### src/rtl/ahb_burst_seq.sv
// Burst address sequencer: expands one AHB burst request into per-beat address phases.
// Optional macro AHB_BURST_SEQ_1KB_SPLIT_EN restarts INCR bursts as NONSEQ at 1 KB crossings.
module ahb_burst_seq #(
   parameter int unsigned ADDR_W  = 32,
   parameter int unsigned DATA_W  = 32,
   parameter int unsigned MAX_LEN = 8,
   parameter int unsigned LEN_W   = $clog2(MAX_LEN) + 1
) (
   input  logic                clk,
   input  logic                rst_n,
   input  logic                req_valid,
   output logic                req_ready,
   input  logic                req_write,
   input  logic [1:0]          req_incr,
   input  logic [ADDR_W-1:0]   req_addr,
   input  logic [LEN_W-1:0]    req_len,
   input  logic [DATA_W/8-1:0] req_byte_sel,
   output logic                beat_valid,
   input  logic                beat_ready,
   output logic [ADDR_W-1:0]   beat_addr,
   output logic                beat_write,
   output logic [DATA_W/8-1:0] beat_byte_sel,
   output logic                beat_first,
   output logic                beat_last,
   output logic [LEN_W-1:0]    beat_idx,
   output logic                req_err
);

   localparam int unsigned STRB_W = DATA_W / 8;
   localparam int unsigned SHIFT  = $clog2(STRB_W);

   localparam logic [1:0] INCR_FIXED = 2'd0;
   localparam logic [1:0] INCR_INCR  = 2'd1;
   localparam logic [1:0] INCR_WRAP  = 2'd2;
   localparam logic [1:0] INCR_RSVD  = 2'd3;

   typedef enum logic {StIdle, StBurst} state_e;

   state_e              state_q, state_d;
   logic [ADDR_W-1:0]   addr_q, addr_d;
   logic [LEN_W-1:0]    idx_q, idx_d;
   logic [LEN_W-1:0]    len_q, len_d;
   logic [1:0]          incr_q, incr_d;
   logic                write_q, write_d;
   logic [STRB_W-1:0]   bsel_q, bsel_d;
   logic                first_q, first_d;
   logic                err_q, err_d;

   logic                req_hs, beat_hs, req_legal, is_last;
   logic                len_ok, incr_ok, wrap_ok, align_ok;
   logic [ADDR_W-1:0]   wrap_mask, incr_addr, next_addr;

   // Request legality
   always_comb begin
      len_ok    = (req_len != '0) && (req_len <= LEN_W'(MAX_LEN));
      incr_ok   = (req_incr != INCR_RSVD);
      wrap_ok   = (req_incr != INCR_WRAP) || ((req_len & (req_len - LEN_W'(1))) == '0);
      align_ok  = ((req_addr & ADDR_W'(STRB_W - 1)) == '0);
      req_legal = len_ok && incr_ok && wrap_ok && align_ok;
   end

   // Beat address advance; wrap mask is the burst footprint len*S minus one
   always_comb begin
      wrap_mask = (ADDR_W'(len_q) << SHIFT) - ADDR_W'(1);
      incr_addr = addr_q + ADDR_W'(STRB_W);
      unique case (incr_q)
         INCR_FIXED: next_addr = addr_q;
         INCR_INCR:  next_addr = incr_addr;
         INCR_WRAP:  next_addr = (addr_q & ~wrap_mask) | (incr_addr & wrap_mask);
         default:    next_addr = addr_q;
      endcase
   end

   assign req_hs  = req_valid & req_ready;
   assign beat_hs = beat_valid & beat_ready;
   assign is_last = (idx_q == len_q - LEN_W'(1));

   // State register
   always_ff @(posedge clk or negedge rst_n) begin
      if (!rst_n) begin
         state_q <= StIdle;
      end else begin
         state_q <= state_d;
      end
   end

   // Next-state logic
   always_comb begin
      state_d = state_q;
      unique case (state_q)
         StIdle:  if (req_hs && req_legal) state_d = StBurst;
         StBurst: if (beat_hs && is_last)  state_d = StIdle;
         default: state_d = StIdle;
      endcase
   end

   // Output logic
   always_comb begin
      req_ready     = (state_q == StIdle);
      beat_valid    = (state_q == StBurst);
      beat_first    = beat_valid & first_q;
      beat_last     = beat_valid & is_last;
      beat_addr     = addr_q;
      beat_idx      = idx_q;
      beat_write    = write_q;
      beat_byte_sel = bsel_q;
      req_err       = err_q;
   end

   // Datapath next-state
   always_comb begin
      addr_d  = addr_q;
      idx_d   = idx_q;
      len_d   = len_q;
      incr_d  = incr_q;
      write_d = write_q;
      bsel_d  = bsel_q;
      first_d = first_q;
      err_d   = 1'b0;
      if (req_hs) begin
         if (req_legal) begin
            addr_d  = req_addr;
            idx_d   = '0;
            len_d   = req_len;
            incr_d  = req_incr;
            write_d = req_write;
            bsel_d  = req_byte_sel;
            first_d = 1'b1;
         end else begin
            err_d = 1'b1;
         end
      end
      if (beat_hs) begin
         addr_d  = next_addr;
         idx_d   = idx_q + LEN_W'(1);
         first_d = 1'b0;
`ifdef AHB_BURST_SEQ_1KB_SPLIT_EN
         if ((incr_q == INCR_INCR) && ((next_addr & ADDR_W'(10'h3FF)) == '0) && !is_last) begin
            first_d = 1'b1;
         end
`endif
      end
   end

   always_ff @(posedge clk or negedge rst_n) begin
      if (!rst_n) begin
         addr_q  <= '0;
         idx_q   <= '0;
         len_q   <= '0;
         incr_q  <= INCR_FIXED;
         write_q <= 1'b0;
         bsel_q  <= '0;
         first_q <= 1'b0;
         err_q   <= 1'b0;
      end else begin
         addr_q  <= addr_d;
         idx_q   <= idx_d;
         len_q   <= len_d;
         incr_q  <= incr_d;
         write_q <= write_d;
         bsel_q  <= bsel_d;
         first_q <= first_d;
         err_q   <= err_d;
      end
   end

endmodule

### config.mk
export PLATFORM = asap7
export DESIGN_NAME = ahb_burst_seq
export DESIGN_NICKNAME = d
export VERILOG_FILES = /design/src/rtl/ahb_burst_seq.sv
export SDC_FILE = /design/constraint.sdc
export NUM_CORES = 1
export LEC_CHECK = 0
export ABC_CLOCK_PERIOD_IN_PS = 290
export BUFFER_PORTS_ARGS = -buffer_cell BUFx2_ASAP7_75t_R
export CAP_MARGIN = 20
export CORE_MARGIN = 1
export CORE_UTILIZATION = 55
export CORNER = BC
export DETAILED_ROUTE_END_ITERATION = 8
export PLACE_DENSITY = 0.82
export SYNTH_ARGS = -nofsm -noshare
export SYNTH_HDL_FRONTEND = slang
export SYNTH_SLANG_ARGS = --single-unit
export TNS_END_PERCENT = 100
### constraint.sdc
# times in ps, capacitances in fF
create_clock -name clk -period 290 [get_ports clk]
set_input_delay 58 -clock clk [delete_from_list [all_inputs] [get_ports clk]]
set_output_delay 58 -clock clk [all_outputs]
set_load 1 [all_outputs]
==> qor.yml, run 1 <==
routing:
  count_of_antenna_violating_nets_left_after_detailed_routing: 0
  wl_m3_um: 511
  post_drt_via_cell_ratio: 6.92
  drt_first_pass_iters: 4
  wl_m2_um: 352
  drc: 0
  post_drt_wl_per_cell_um: 1.80
  route.vias.total: 3938
  totalWireLength_mm: 1.02
  wl_m4_um: 119
  iteration_0_drc_markers: 60
critical_path:
  critical_path_class: "register to output pin"
  critPathMostFrequentCell: "XNOR2x2_ASAP7_75t_R"
  critPathBufInv: 2
  worstSetupEndpointType: "output pin"
  reg2regPathDepth: 6
  cpMaxStageDelayCell: "DFFASRHQNx1_ASAP7_75t_R"
  r2r_start: "beat_addr[13]"
  rrSetupSlack_ps: 35
  cp.required_ps: 232
  critical_path.cell_chain: "AND3x1 -> XNOR2x2 -> XNOR2x2 -> OA211x2 -> NAND2x1 -> INVx1 -> BUFx2"
  critical_path_max_stage_delay_ps: 56
  critical-path-top-delay-family: "flip-flops"
  critical_path.reg2reg.endpoint: "beat_addr[27]"
  critPathMaxFanout: 4
  worst_ep_arrival_time_ps: 225
  crit_path_start_kind: "register"
clock_network:
  ctsLongestPathBuffers: 2
  cts.hold.buffers_added: 0
  clk_pin_slew_ps: 34
  clock_buffers_created_by_tritoncts: 5
  cts.htree.levels: 2
  clock_latency_ps: 42
  cts-root-buf: "BUFx2_ASAP7_75t_R"
  clock_tree_from_tritoncts: "done"
  clkSinkCount: 50
cells_and_area:
  final_cell_count_no_fill: 569
  antenna-diode-count: 0
  final_cell_area_um2: 58.9
  layout-area-overhead-vs-synth_pct: 22.9
  fin_nets: 547
  share_of_layout_cells_above_drive_strength_1_pct: 35.3
yosys:
  yosys_top_cell_by_area: "DFFASRHQNx1_ASAP7_75t_R"
  synth.ff_latch_count: 50
  post_synth_num_cell_types: 41
  gate_count_post_synth: 362
  synth-async-reset-ratio_pct: 100
  synth.cells.most_frequent: "INVx1_ASAP7_75t_R, DFFASRHQNx1_ASAP7_75t_R, AO21x1_ASAP7_75t_R, OA21x2_ASAP7_75t_R, NAND2x1_ASAP7_75t_R"
  area_fraction_of_the_dominant_cell_type_after_synthesis_pct: 39.6
  synth-main-ff-cell: "DFFASRHQNx1_ASAP7_75t_R"
  synth_area_per_cell_um2: 0.132
  synthTopCellsByArea: "DFFASRHQNx1_ASAP7_75t_R, AO21x1_ASAP7_75t_R, OA21x2_ASAP7_75t_R"
  seq_area_frac_synth_pct: 39.6
  yosysMostFrequentCell: "INVx1_ASAP7_75t_R"
  syn_area_um2: 47.9
  ys_warn_count: 1
sta:
  min_period_ps: 283
  fmaxAchievable_ghz: 3.54
  min_period_over_period_pct: 97.4
  layout_setup_ws_ps: 7.48
  worst_slew_pin_slew_ps: 176
  timing.final.max_slew_violations: 0
  clock_skew_ps: 4.65
  finalSetupViolCount: 0
  tns_ps: 0
  unrepaired_setup_endpoints_after_global_routing: "no"
  timing_hold_violations_final: 0
  max-slew-margin-rel_pct: 45.0
floorplanning:
  placeable_area_um2: 85.3
  fp.dieArea_um2: 128
  die-height_um: 11.3
  initial_core_utilization_pct: 56.2
  num_rows: 34
  die-width_um: 11.3
  num_io_pins: 93
power:
  ir_drop_uv: 6100
  pwr_density_cell_nw_per_um2: 25300
  cellLeakagePower_nw: 28.9
  finalPower_mw: 1.49
global_routing:
  grt_start_max_net_pins: 51
  vias_in_the_first_global_route: 3722
  grt_first_pass_wirelength_mm: 1.68
  grt.total_usage_pct: 10.0
  globalRouteOverflowTotal: 0
place:
  dpl-instance-area_um2: 57.8
  detailed_place_hpwl_um: 774
  post-place-ws_ps: 26.0
  port-buffer-count: 92
  gpl.final_weighted_congestion: 0.574
  placed_cells: 558
hold_path:
  holdPathStages: 2
  min_to: "req_err"
  worst_hold_path_type: "input pin to register"
  timing.hold.worst.start: "req_valid"
run_status:
  outcome: "completed"
job:
  max_cap_viol_count: 0
## routing by layer
metal  share of wire [%]  track usage (%)  vias to the layer above
M6                     0                0                        0
M2                    34             21.8                     2151
M7                     0                0                        -
M4                    12             3.89                       51
M3                    50             20.5                      253
M1                     -                -                     1483
M5                   3.9             2.93                        0
## cells by family after synthesis
group,count (synthesis),synth area share [%]
and+or+nand+nor,105,21.0
xor gates and xnor gates,7,2.37
DFF,50,39.6
buffers and inverters,75,8.67
other,1,0.0913
adders and majority gates,1,0.274
AOI/OAI and AO/OA,123,28.1
## worst register-to-register path, stage delays in order (launching register included)
cell and delay, ps:
DFFASRHQNx1_ASAP7_75t_R 61, OR5x1_ASAP7_75t_R 48, OR4x1_ASAP7_75t_R 31, OR3x1_ASAP7_75t_R 31, OR2x6_ASAP7_75t_R 25, OR5x1_ASAP7_75t_R 35
AOI22x1_ASAP7_75t_R 12
## cells in the final DEF, fill, tap and decap left out, types with 3 or more instances in the layout
master / n
AND2x2_ASAP7_75t_R: 8
AND3x1_ASAP7_75t_R: 15
AND4x1_ASAP7_75t_R: 3
AO21x1_ASAP7_75t_R: 39
AO22x1_ASAP7_75t_R: 10
AO32x1_ASAP7_75t_R: 11
AOI21x1_ASAP7_75t_R: 7
AOI22x1_ASAP7_75t_R: 8
BUFx2_ASAP7_75t_R: 98
BUFx3_ASAP7_75t_R: 10
DFFASRHQNx1_ASAP7_75t_R: 50
INVx1_ASAP7_75t_R: 53
NAND2x1_ASAP7_75t_R: 24
NOR2x1_ASAP7_75t_R: 12
OA211x2_ASAP7_75t_R: 4
OA21x2_ASAP7_75t_R: 28
OA22x2_ASAP7_75t_R: 3
OAI21x1_ASAP7_75t_R: 8
OAI22x1_ASAP7_75t_R: 3
OR2x2_ASAP7_75t_R: 5
OR3x1_ASAP7_75t_R: 15
OR3x2_ASAP7_75t_R: 4
OR4x1_ASAP7_75t_R: 8
OR5x1_ASAP7_75t_R: 4
TIEHIx1_ASAP7_75t_R: 50
XNOR2x2_ASAP7_75t_R: 5
## worst max-delay path by stage
stage | endpoint | cells after the start | start | slack (ps)
6_report | beat_last | 7 | len_q[2] | 7
3_3_place_gp | beat_addr[26] | 7 | req_len[0] | 29
4_1_cts | beat_last | 7 | len_q[2] | 6
2_1_floorplan | beat_addr[27] | 7 | beat_addr[15] | 48
3_5_place_dp | beat_addr[26] | 7 | req_len[0] | 26
5_1_grt | beat_last | 8 | len_q[0] | 0.1
## flip-flops by register name (all words and copies together), names as in the netlist
register       count
beat_addr         32
beat_idx           4
first_q            1
beat_valid         1
beat_write         1
beat_byte_sel      4
req_err            1
len_q              4
incr_q             2
## through the flow
stage / util (%) / hold WS (ps)
2_1_floorplan: - / 37.4
3_3_place_gp: 67.7 / 39.5
3_5_place_dp: 67.7 / 38.9
4_1_cts: 69.0 / 22.2
5_1_grt: 69.0 / 20.9
6_report: 69.0 / 22.9
## repair_timing
item | 4_1_cts | 5_1_grt
gates resized for setup | 0 | 0
cloned | 0 | 0
endpoints found under the setup margin | 1 | 1
pin swaps | 0 | 2
setup buffers | 3 | 0
## area by class of cell
class                      count  area [um2]
inverter                      54        2.41
tie                           50        2.19
fill                         502        26.4
timing repair buffer         103        7.73
tap                           68        1.98
clock buffer                   8       0.846
multi-input combinational    236        24.8
sequential                    50        19.0
## power by group
part           switching [mW]  total [mW]  internal (mW)  leakage (nW)
clock network          0.0830       0.150         0.0670         0.641
logic                   0.364       0.768          0.403          22.4
registers               0.151       0.573          0.421          5.88
total                   0.599        1.49          0.892          28.9
No activity file was read; power rests on OpenSTA's default activity.
==> run 2, diff against run 1 <==
- CORE_MARGIN: 1 -> 1.2
==> run 2 against run 1 <==
  * Power rose by 0.66%
  * Global-route usage shrank 0.59 points
  * Clock-buffer cell count unchanged
  * Core utilization increased by 0.31 points
  * Critical path depth did not move
  * Routed wire length rose by 0.88%
  * Sequential power about the same
  * Clock power hardly changed
  * Die area is 7.2% higher
  * Combinational power increased by 2%
  * Clock skew decreased by 0.31 ps
  * Critical endpoint unchanged
==> qor.yml, run 2 (synthesis gave the netlist of run 1 again) <==
routing:
  iteration_0_drc_markers: 122  # was 60
  post_drt_via_cell_ratio: 6.80  # was 6.92
  totalWireLength_mm: 1.03  # was 1.02 mm
  drt_first_pass_iters: 4  # unchanged
  count_of_antenna_violating_nets_left_after_detailed_routing: 0  # unchanged
  post_drt_wl_per_cell_um: 1.81  # was 1.80 um
  route.vias.total: 3889  # was 3,938
  drc: 0  # unchanged
critical_path:
  critical-path-top-delay-family: "flip-flops"  # unchanged
  reg2regPathDepth: 7  # was 6
  critical_path.cell_chain: "AND3x1 -> XNOR2x2 -> XNOR2x2 -> OA211x2 -> NAND2x1 -> INVx1 -> BUFx2"  # unchanged
  critPathMaxFanout: 4  # unchanged
  cp_num_cells: 7  # unchanged
  worst_ep_arrival_time_ps: 226  # was 225 ps
  critical_path_max_stage_delay_ps: 55  # was 56 ps
  rrSetupSlack_ps: 37  # was 35 ps
  cpMaxStageDelayCell: "DFFASRHQNx1_ASAP7_75t_R"  # unchanged
  cp.required_ps: 232  # about the same
  worstSetupEndpointType: "output pin"  # unchanged
  crit_path_start_kind: "register"  # unchanged
  critPathMostFrequentCell: "XNOR2x2_ASAP7_75t_R"  # unchanged
  critPathBufInv: 2  # unchanged
  critical_path_class: "register to output pin"  # unchanged
global_routing:
  globalRouteOverflowTotal: 0  # unchanged
  grt.total_usage_pct: 9.44  # was 10.0%
  grt_start_max_net_pins: 51  # unchanged
  grt_first_pass_wirelength_mm: 1.73  # was 1.68 mm
  vias_in_the_first_global_route: 3761  # was 3,722
clock_network:
  clkSinkCount: 50  # unchanged
  clock_buffers_created_by_tritoncts: 5  # unchanged
  clock_latency_ps: 42  # about the same
  clock_tree_from_tritoncts: "done"  # unchanged
  cts-root-buf: "BUFx2_ASAP7_75t_R"  # unchanged
  ctsLongestPathBuffers: 2  # unchanged
  clk_pin_slew_ps: 32  # was 34 ps
  cts.hold.buffers_added: 0  # unchanged
  cts.htree.levels: 2  # unchanged
cells_and_area:
  highest_count_cells_in_the_layout_ignoring_fill_and_taps: "BUFx2_ASAP7_75t_R, INVx1_ASAP7_75t_R, DFFASRHQNx1_ASAP7_75t_R, TIEHIx1_ASAP7_75t_R, AO21x1_ASAP7_75t_R"  # unchanged
  antenna-diode-count: 0  # unchanged
  share_of_layout_cells_above_drive_strength_1_pct: 35.7  # was 35.3%
  filler_cell_count: 491  # was 502
  layout-area-overhead-vs-synth_pct: 23.4  # was 22.9%
  largest_reg_flops: 32  # unchanged
  layout_commonest_cell: "BUFx2_ASAP7_75t_R"  # unchanged
  fin_nets: 550  # was 547
place:
  post-place-ws_ps: 26.7  # was 26.0 ps
  gpl.final_weighted_congestion: 0.563  # was 0.574
  port-buffer-count: 92  # unchanged
  detailed_place_hpwl_um: 778  # was 774 um
job:
  max_cap_viol_count: 0  # unchanged
power:
  pwr_density_cell_nw_per_um2: 25400  # was 25,300 nW/um2
  cellLeakagePower_nw: 29.1  # was 28.9 nW
  ir_drop_uv: 5940  # was 6100 uV
  finalPower_mw: 1.50  # was 1.49 mW
run_status:
  outcome: "completed"  # unchanged
sta:
  fin_hold_ws_ps: 24.3  # was 22.9 ps
  max-slew-margin-rel_pct: 47.8  # was 45.0%
  finalSetupViolCount: 0  # unchanged
  min_period_ps: 284  # was 283 ps
  fmaxAchievable_ghz: 3.52  # was 3.54 GHz
  timing_hold_violations_final: 0  # unchanged
  min_period_over_period_pct: 97.9  # was 97.4%
  timing.final.max_slew_violations: 0  # unchanged
  layout_setup_ws_ps: 6.03  # was 7.48 ps
  clock_skew_ps: 4.35  # was 4.65 ps
  worst_slew_pin_slew_ps: 167  # was 176 ps
floorplanning:
  initial_core_utilization_pct: 56.2  # unchanged
  die-height_um: 11.7  # was 11.3 um
  die-width_um: 11.7  # was 11.3 um
  num_io_pins: 93  # unchanged
  fp.dieArea_um2: 138  # was 128 um2
  num_rows: 34  # unchanged
  placeable_area_um2: 85.3  # unchanged
hold_path:
  holdPathStages: 2  # unchanged
  worst_hold_path_type: "input pin to register"  # unchanged
## run 2: final cells by class
cell class | count | area (um2) | share of cell area (%)
tap | 68 | 1.98 | 3.35
multi-input combinational | 236 | 24.8 | 41.9
timing repair buffer | 106 | 7.99 | 13.5
clock buffer | 8 | 0.846 | 1.43
tie | 50 | 2.19 | 3.70
inverter | 54 | 2.41 | 4.07
sequential | 50 | 19.0 | 32.1
## run 2: routing by layer
layer / up-vias / wire [um] / track usage [%]
M3: 272 / 501 / 19.3
M1: 1489 / - / -
M2: 2077 / 368 / 20.9
M4: 51 / 122 / 3.60
M6: 0 / 0 / 0
M7: - / 0 / 0
M5: 0 / 40 / 2.30
## run 2: worst register-to-register path, stage by stage, from the launching register on
cell and delay, ps:
DFFASRHQNx1_ASAP7_75t_R 58, OR5x1_ASAP7_75t_R 48, OR4x1_ASAP7_75t_R 30, OR3x1_ASAP7_75t_R 28, BUFx3_ASAP7_75t_R 23, OR3x1_ASAP7_75t_R 22
AO21x1_ASAP7_75t_R 19, AOI22x1_ASAP7_75t_R 12
## run 2: power breakdown
part           total [mW]  switching [mW]  leakage (nW)  internal, mW
sequential          0.570           0.149          5.88         0.421
combinational       0.782           0.370          22.6         0.412
clock               0.149          0.0819         0.641        0.0670
total                1.50           0.600          29.1         0.900
## run 2: final timing paths
path | startpoint | to
max in group asynchronous | rst_n | req_err
worst min-delay path | req_valid | req_err
min in group asynchronous | rst_n | beat_addr[7]
worst max register to register | beat_addr[15] | beat_addr[29]
worst min register to register | first_q | first_q
worst max-delay path | len_q[2] | beat_last
## run 2: timing repair
item,4_1_cts,5_1_grt
gates resized for setup,0,0
cloned,0,0
endpoints found under the setup margin,1,1
pin swaps,0,1
setup buffers,5,1
## run 2: per-stage QoR
step | util (%) | instance area (um2) | TNS (ps) | cells
5_1_grt | 69.3 | 59.1 | -0.745 | 572
3_5_place_dp | 67.7 | 57.8 | 0 | 558
4_1_cts | 69.2 | 59.0 | 0 | 571
3_3_place_gp | 67.7 | 57.8 | 0 | 558
6_report | 69.3 | 59.1 | 0 | 572
2_1_floorplan | - | 50.1 | 0 | 411
==> run 3, diff against run 2 <==
- SETUP_SLACK_MARGIN: default -> 10.0
==> run 3 against run 2 <==
  * Global-route usage hardly changed
  * Power barely moved
  * Largest cell class unchanged
  * Critical path depth stayed put
  * Via count decreased by 0.75%
  * Hold slack hardly changed
  * Largest power group unchanged
  * Flip-flop and latch count unchanged
  * Sequential share of layout area stayed put
  * Cell area stayed put
==> qor.yml, run 3 (synthesis gave the netlist of run 1 again) <==
run_status:
  outcome: "completed"  # unchanged
power:
  seqPwrFrac_pct: 38.0  # about the same
  power_switching_mw: 0.600  # about the same
  power_switching_share_pct: 40.0  # about the same
  finalPower_mw: 1.50  # about the same
  cellLeakagePower_nw: 29.1  # about the same
  pwr_density_cell_nw_per_um2: 25400  # about the same
  power.share.clock_pct: 10.0  # was 9.9%
  ir_drop_uv: 5930  # was 5940 uV
  cell_internal_power_mw: 0.900  # about the same
  power.combinational.fraction_pct: 52.1  # about the same
global_routing:
  grt_first_pass_wirelength_mm: 1.74  # was 1.73 mm
  vias_in_the_first_global_route: 3775  # was 3,761
  grt_start_max_net_pins: 51  # unchanged
  grt.total_usage_pct: 9.44  # about the same
  globalRouteOverflowTotal: 0  # unchanged
critical_path:
  critPathBufInv: 2  # unchanged
  worst_ep_arrival_time_ps: 225  # was 226 ps
  cpMaxStageDelayCell: "DFFASRHQNx1_ASAP7_75t_R"  # unchanged
  critical_path_class: "register to output pin"  # unchanged
  critPathMaxFanout: 4  # unchanged
  critical_path.cell_chain: "AND3x1 -> XNOR2x2 -> XNOR2x2 -> OA211x2 -> NAND2x1 -> INVx1 -> BUFx2"  # unchanged
  worstSetupEndpointType: "output pin"  # unchanged
  crit_path_start_kind: "register"  # unchanged
  critPathMostFrequentCell: "XNOR2x2_ASAP7_75t_R"  # unchanged
  cp.required_ps: 232  # about the same
  critical_path_max_stage_delay_ps: 56  # was 55 ps
  critical-path-top-delay-family: "flip-flops"  # unchanged
sta:
  finalSetupViolCount: 0  # unchanged
  timing.final.max_slew_violations: 0  # unchanged
  min_period_over_period_pct: 97.6  # was 97.9%
  timing_hold_violations_final: 0  # unchanged
  worst_slew_pin_slew_ps: 172  # was 167 ps
  max-slew-margin-rel_pct: 46.4  # was 47.8%
  tns_ps: 0  # unchanged
  layout_setup_ws_ps: 6.91  # was 6.03 ps
  clock_skew_ps: 4.52  # was 4.35 ps
  unrepaired_setup_endpoints_after_global_routing: "yes"
  fmaxAchievable_ghz: 3.53  # was 3.52 GHz
  min_period_ps: 283  # was 284 ps
floorplanning:
  initial_core_utilization_pct: 56.2  # unchanged
  num_rows: 34  # unchanged
  die-width_um: 11.7  # unchanged
  placeable_area_um2: 85.3  # unchanged
  num_io_pins: 93  # unchanged
  fp.dieArea_um2: 138  # unchanged
  die-height_um: 11.7  # unchanged
place:
  post-place-ws_ps: 26.7  # unchanged
  gpl.final_weighted_congestion: 0.563  # unchanged
  detailed_place_hpwl_um: 778  # unchanged
  port-buffer-count: 92  # unchanged
hold_path:
  worst_hold_path_type: "input pin to register"  # unchanged
routing:
  route.vias.total: 3860  # was 3,889
  totalWireLength_mm: 1.03  # about the same
  drc: 0  # unchanged
  wl_m2_um: 368  # unchanged
  drt_first_pass_iters: 4  # unchanged
  count_of_antenna_violating_nets_left_after_detailed_routing: 0  # unchanged
  wl_m3_um: 504  # was 501 um
  iteration_0_drc_markers: 103  # was 122
  wl_m4_um: 121  # was 122 um
  post_drt_via_cell_ratio: 6.75  # was 6.80
  post_drt_wl_per_cell_um: 1.81  # about the same
clock_network:
  cts.hold.buffers_added: 0  # unchanged
  clock_buffers_created_by_tritoncts: 5  # unchanged
  clk_pin_slew_ps: 32  # about the same
  cts.htree.levels: 2  # unchanged
  cts-root-buf: "BUFx2_ASAP7_75t_R"  # unchanged
  clkSinkCount: 50  # unchanged
  ctsLongestPathBuffers: 2  # unchanged
  cts_resized: 0  # unchanged
  clock_tree_from_tritoncts: "done"  # unchanged
  clock_latency_ps: 42  # about the same
cells_and_area:
  fin_util_pct: 69.3  # unchanged
  multiInputGateArea_um2: 24.8  # unchanged
  antenna-diode-count: 0  # unchanged
  highest_count_cells_in_the_layout_ignoring_fill_and_taps: "BUFx2_ASAP7_75t_R, INVx1_ASAP7_75t_R, DFFASRHQNx1_ASAP7_75t_R, TIEHIx1_ASAP7_75t_R, AO21x1_ASAP7_75t_R"  # unchanged
  fin_nets: 550  # unchanged
  layout_commonest_cell: "BUFx2_ASAP7_75t_R"  # unchanged
  largest_reg_flops: 32  # unchanged
  filler_cell_count: 491  # unchanged
  register_area_um2: 19.0  # unchanged
  share_of_layout_cells_above_drive_strength_1_pct: 35.7  # unchanged
  layout-area-overhead-vs-synth_pct: 23.4  # unchanged
job:
  max_cap_viol_count: 0  # unchanged
## run 3: cell counts in the layout (fill, tap and decap cells not counted)
Identical to the previous run, type by type.
## run 3: final timing paths
kind / from / end / slack (ps) / cells past startpoint
setup / recovery: len_q[2] / beat_last / 7 / 7
hold / removal: req_valid / req_err / 24 / 2
setup reg to reg: beat_addr[15] / beat_addr[29] / 36 / 7
hold reg to reg: first_q / first_q / 39 / 1
max in group asynchronous: rst_n / beat_addr[24] / 210 / 1
min in group asynchronous: rst_n / beat_addr[7] / 41 / 1
## run 3: cell type report
cell class	instances	area share, %
Multi-Input combinational cell	236	41.9
Sequential cell	50	32.1
Timing Repair Buffer	106	13.5
Inverter	54	4.07
Tie cell	50	3.70
Tap cell	68	3.35
Clock buffer	8	1.43
## run 3: metal layers
layer | vias to the layer above | track usage [%] | share of wire, %
M2 | 2052 | 20.8 | 36
M4 | 51 | 3.60 | 12
M1 | 1490 | - | -
M5 | 0 | 2.30 | 3.9
M7 | - | 0 | 0
M6 | 0 | 0 | 0
M3 | 267 | 19.3 | 49
## run 3: repair_timing
item / 4_1_cts / 5_1_grt
setup buffers: 5 / 1
endpoints found under the setup margin: 1 / 1
pin swaps: 2 / 0
hold endpoints to repair: 0 / 0
## run 3: per-stage QoR
step / cells / instance area (um2) / hold WS, ps
final: 572 / 59.1 / 24.4
after global routing: 572 / 59.1 / 21.5
after CTS: 571 / 59.0 / 23.0
after detailed placement: 558 / 57.8 / 39.1
after global placement: 558 / 57.8 / 38.9
after floorplan: 411 / 50.1 / 37.4
## run 3: power groups by stage
stage	Clock, mW	Sequential, mW	Combinational [mW]
3_5_place_dp	0	0.585	0.752
5_1_grt	0.157	0.580	0.823
2_1_floorplan	0	0.551	0.593
4_1_cts	0.151	0.568	0.781
6_report	0.149	0.569	0.781
3_3_place_gp	0	0.582	0.744
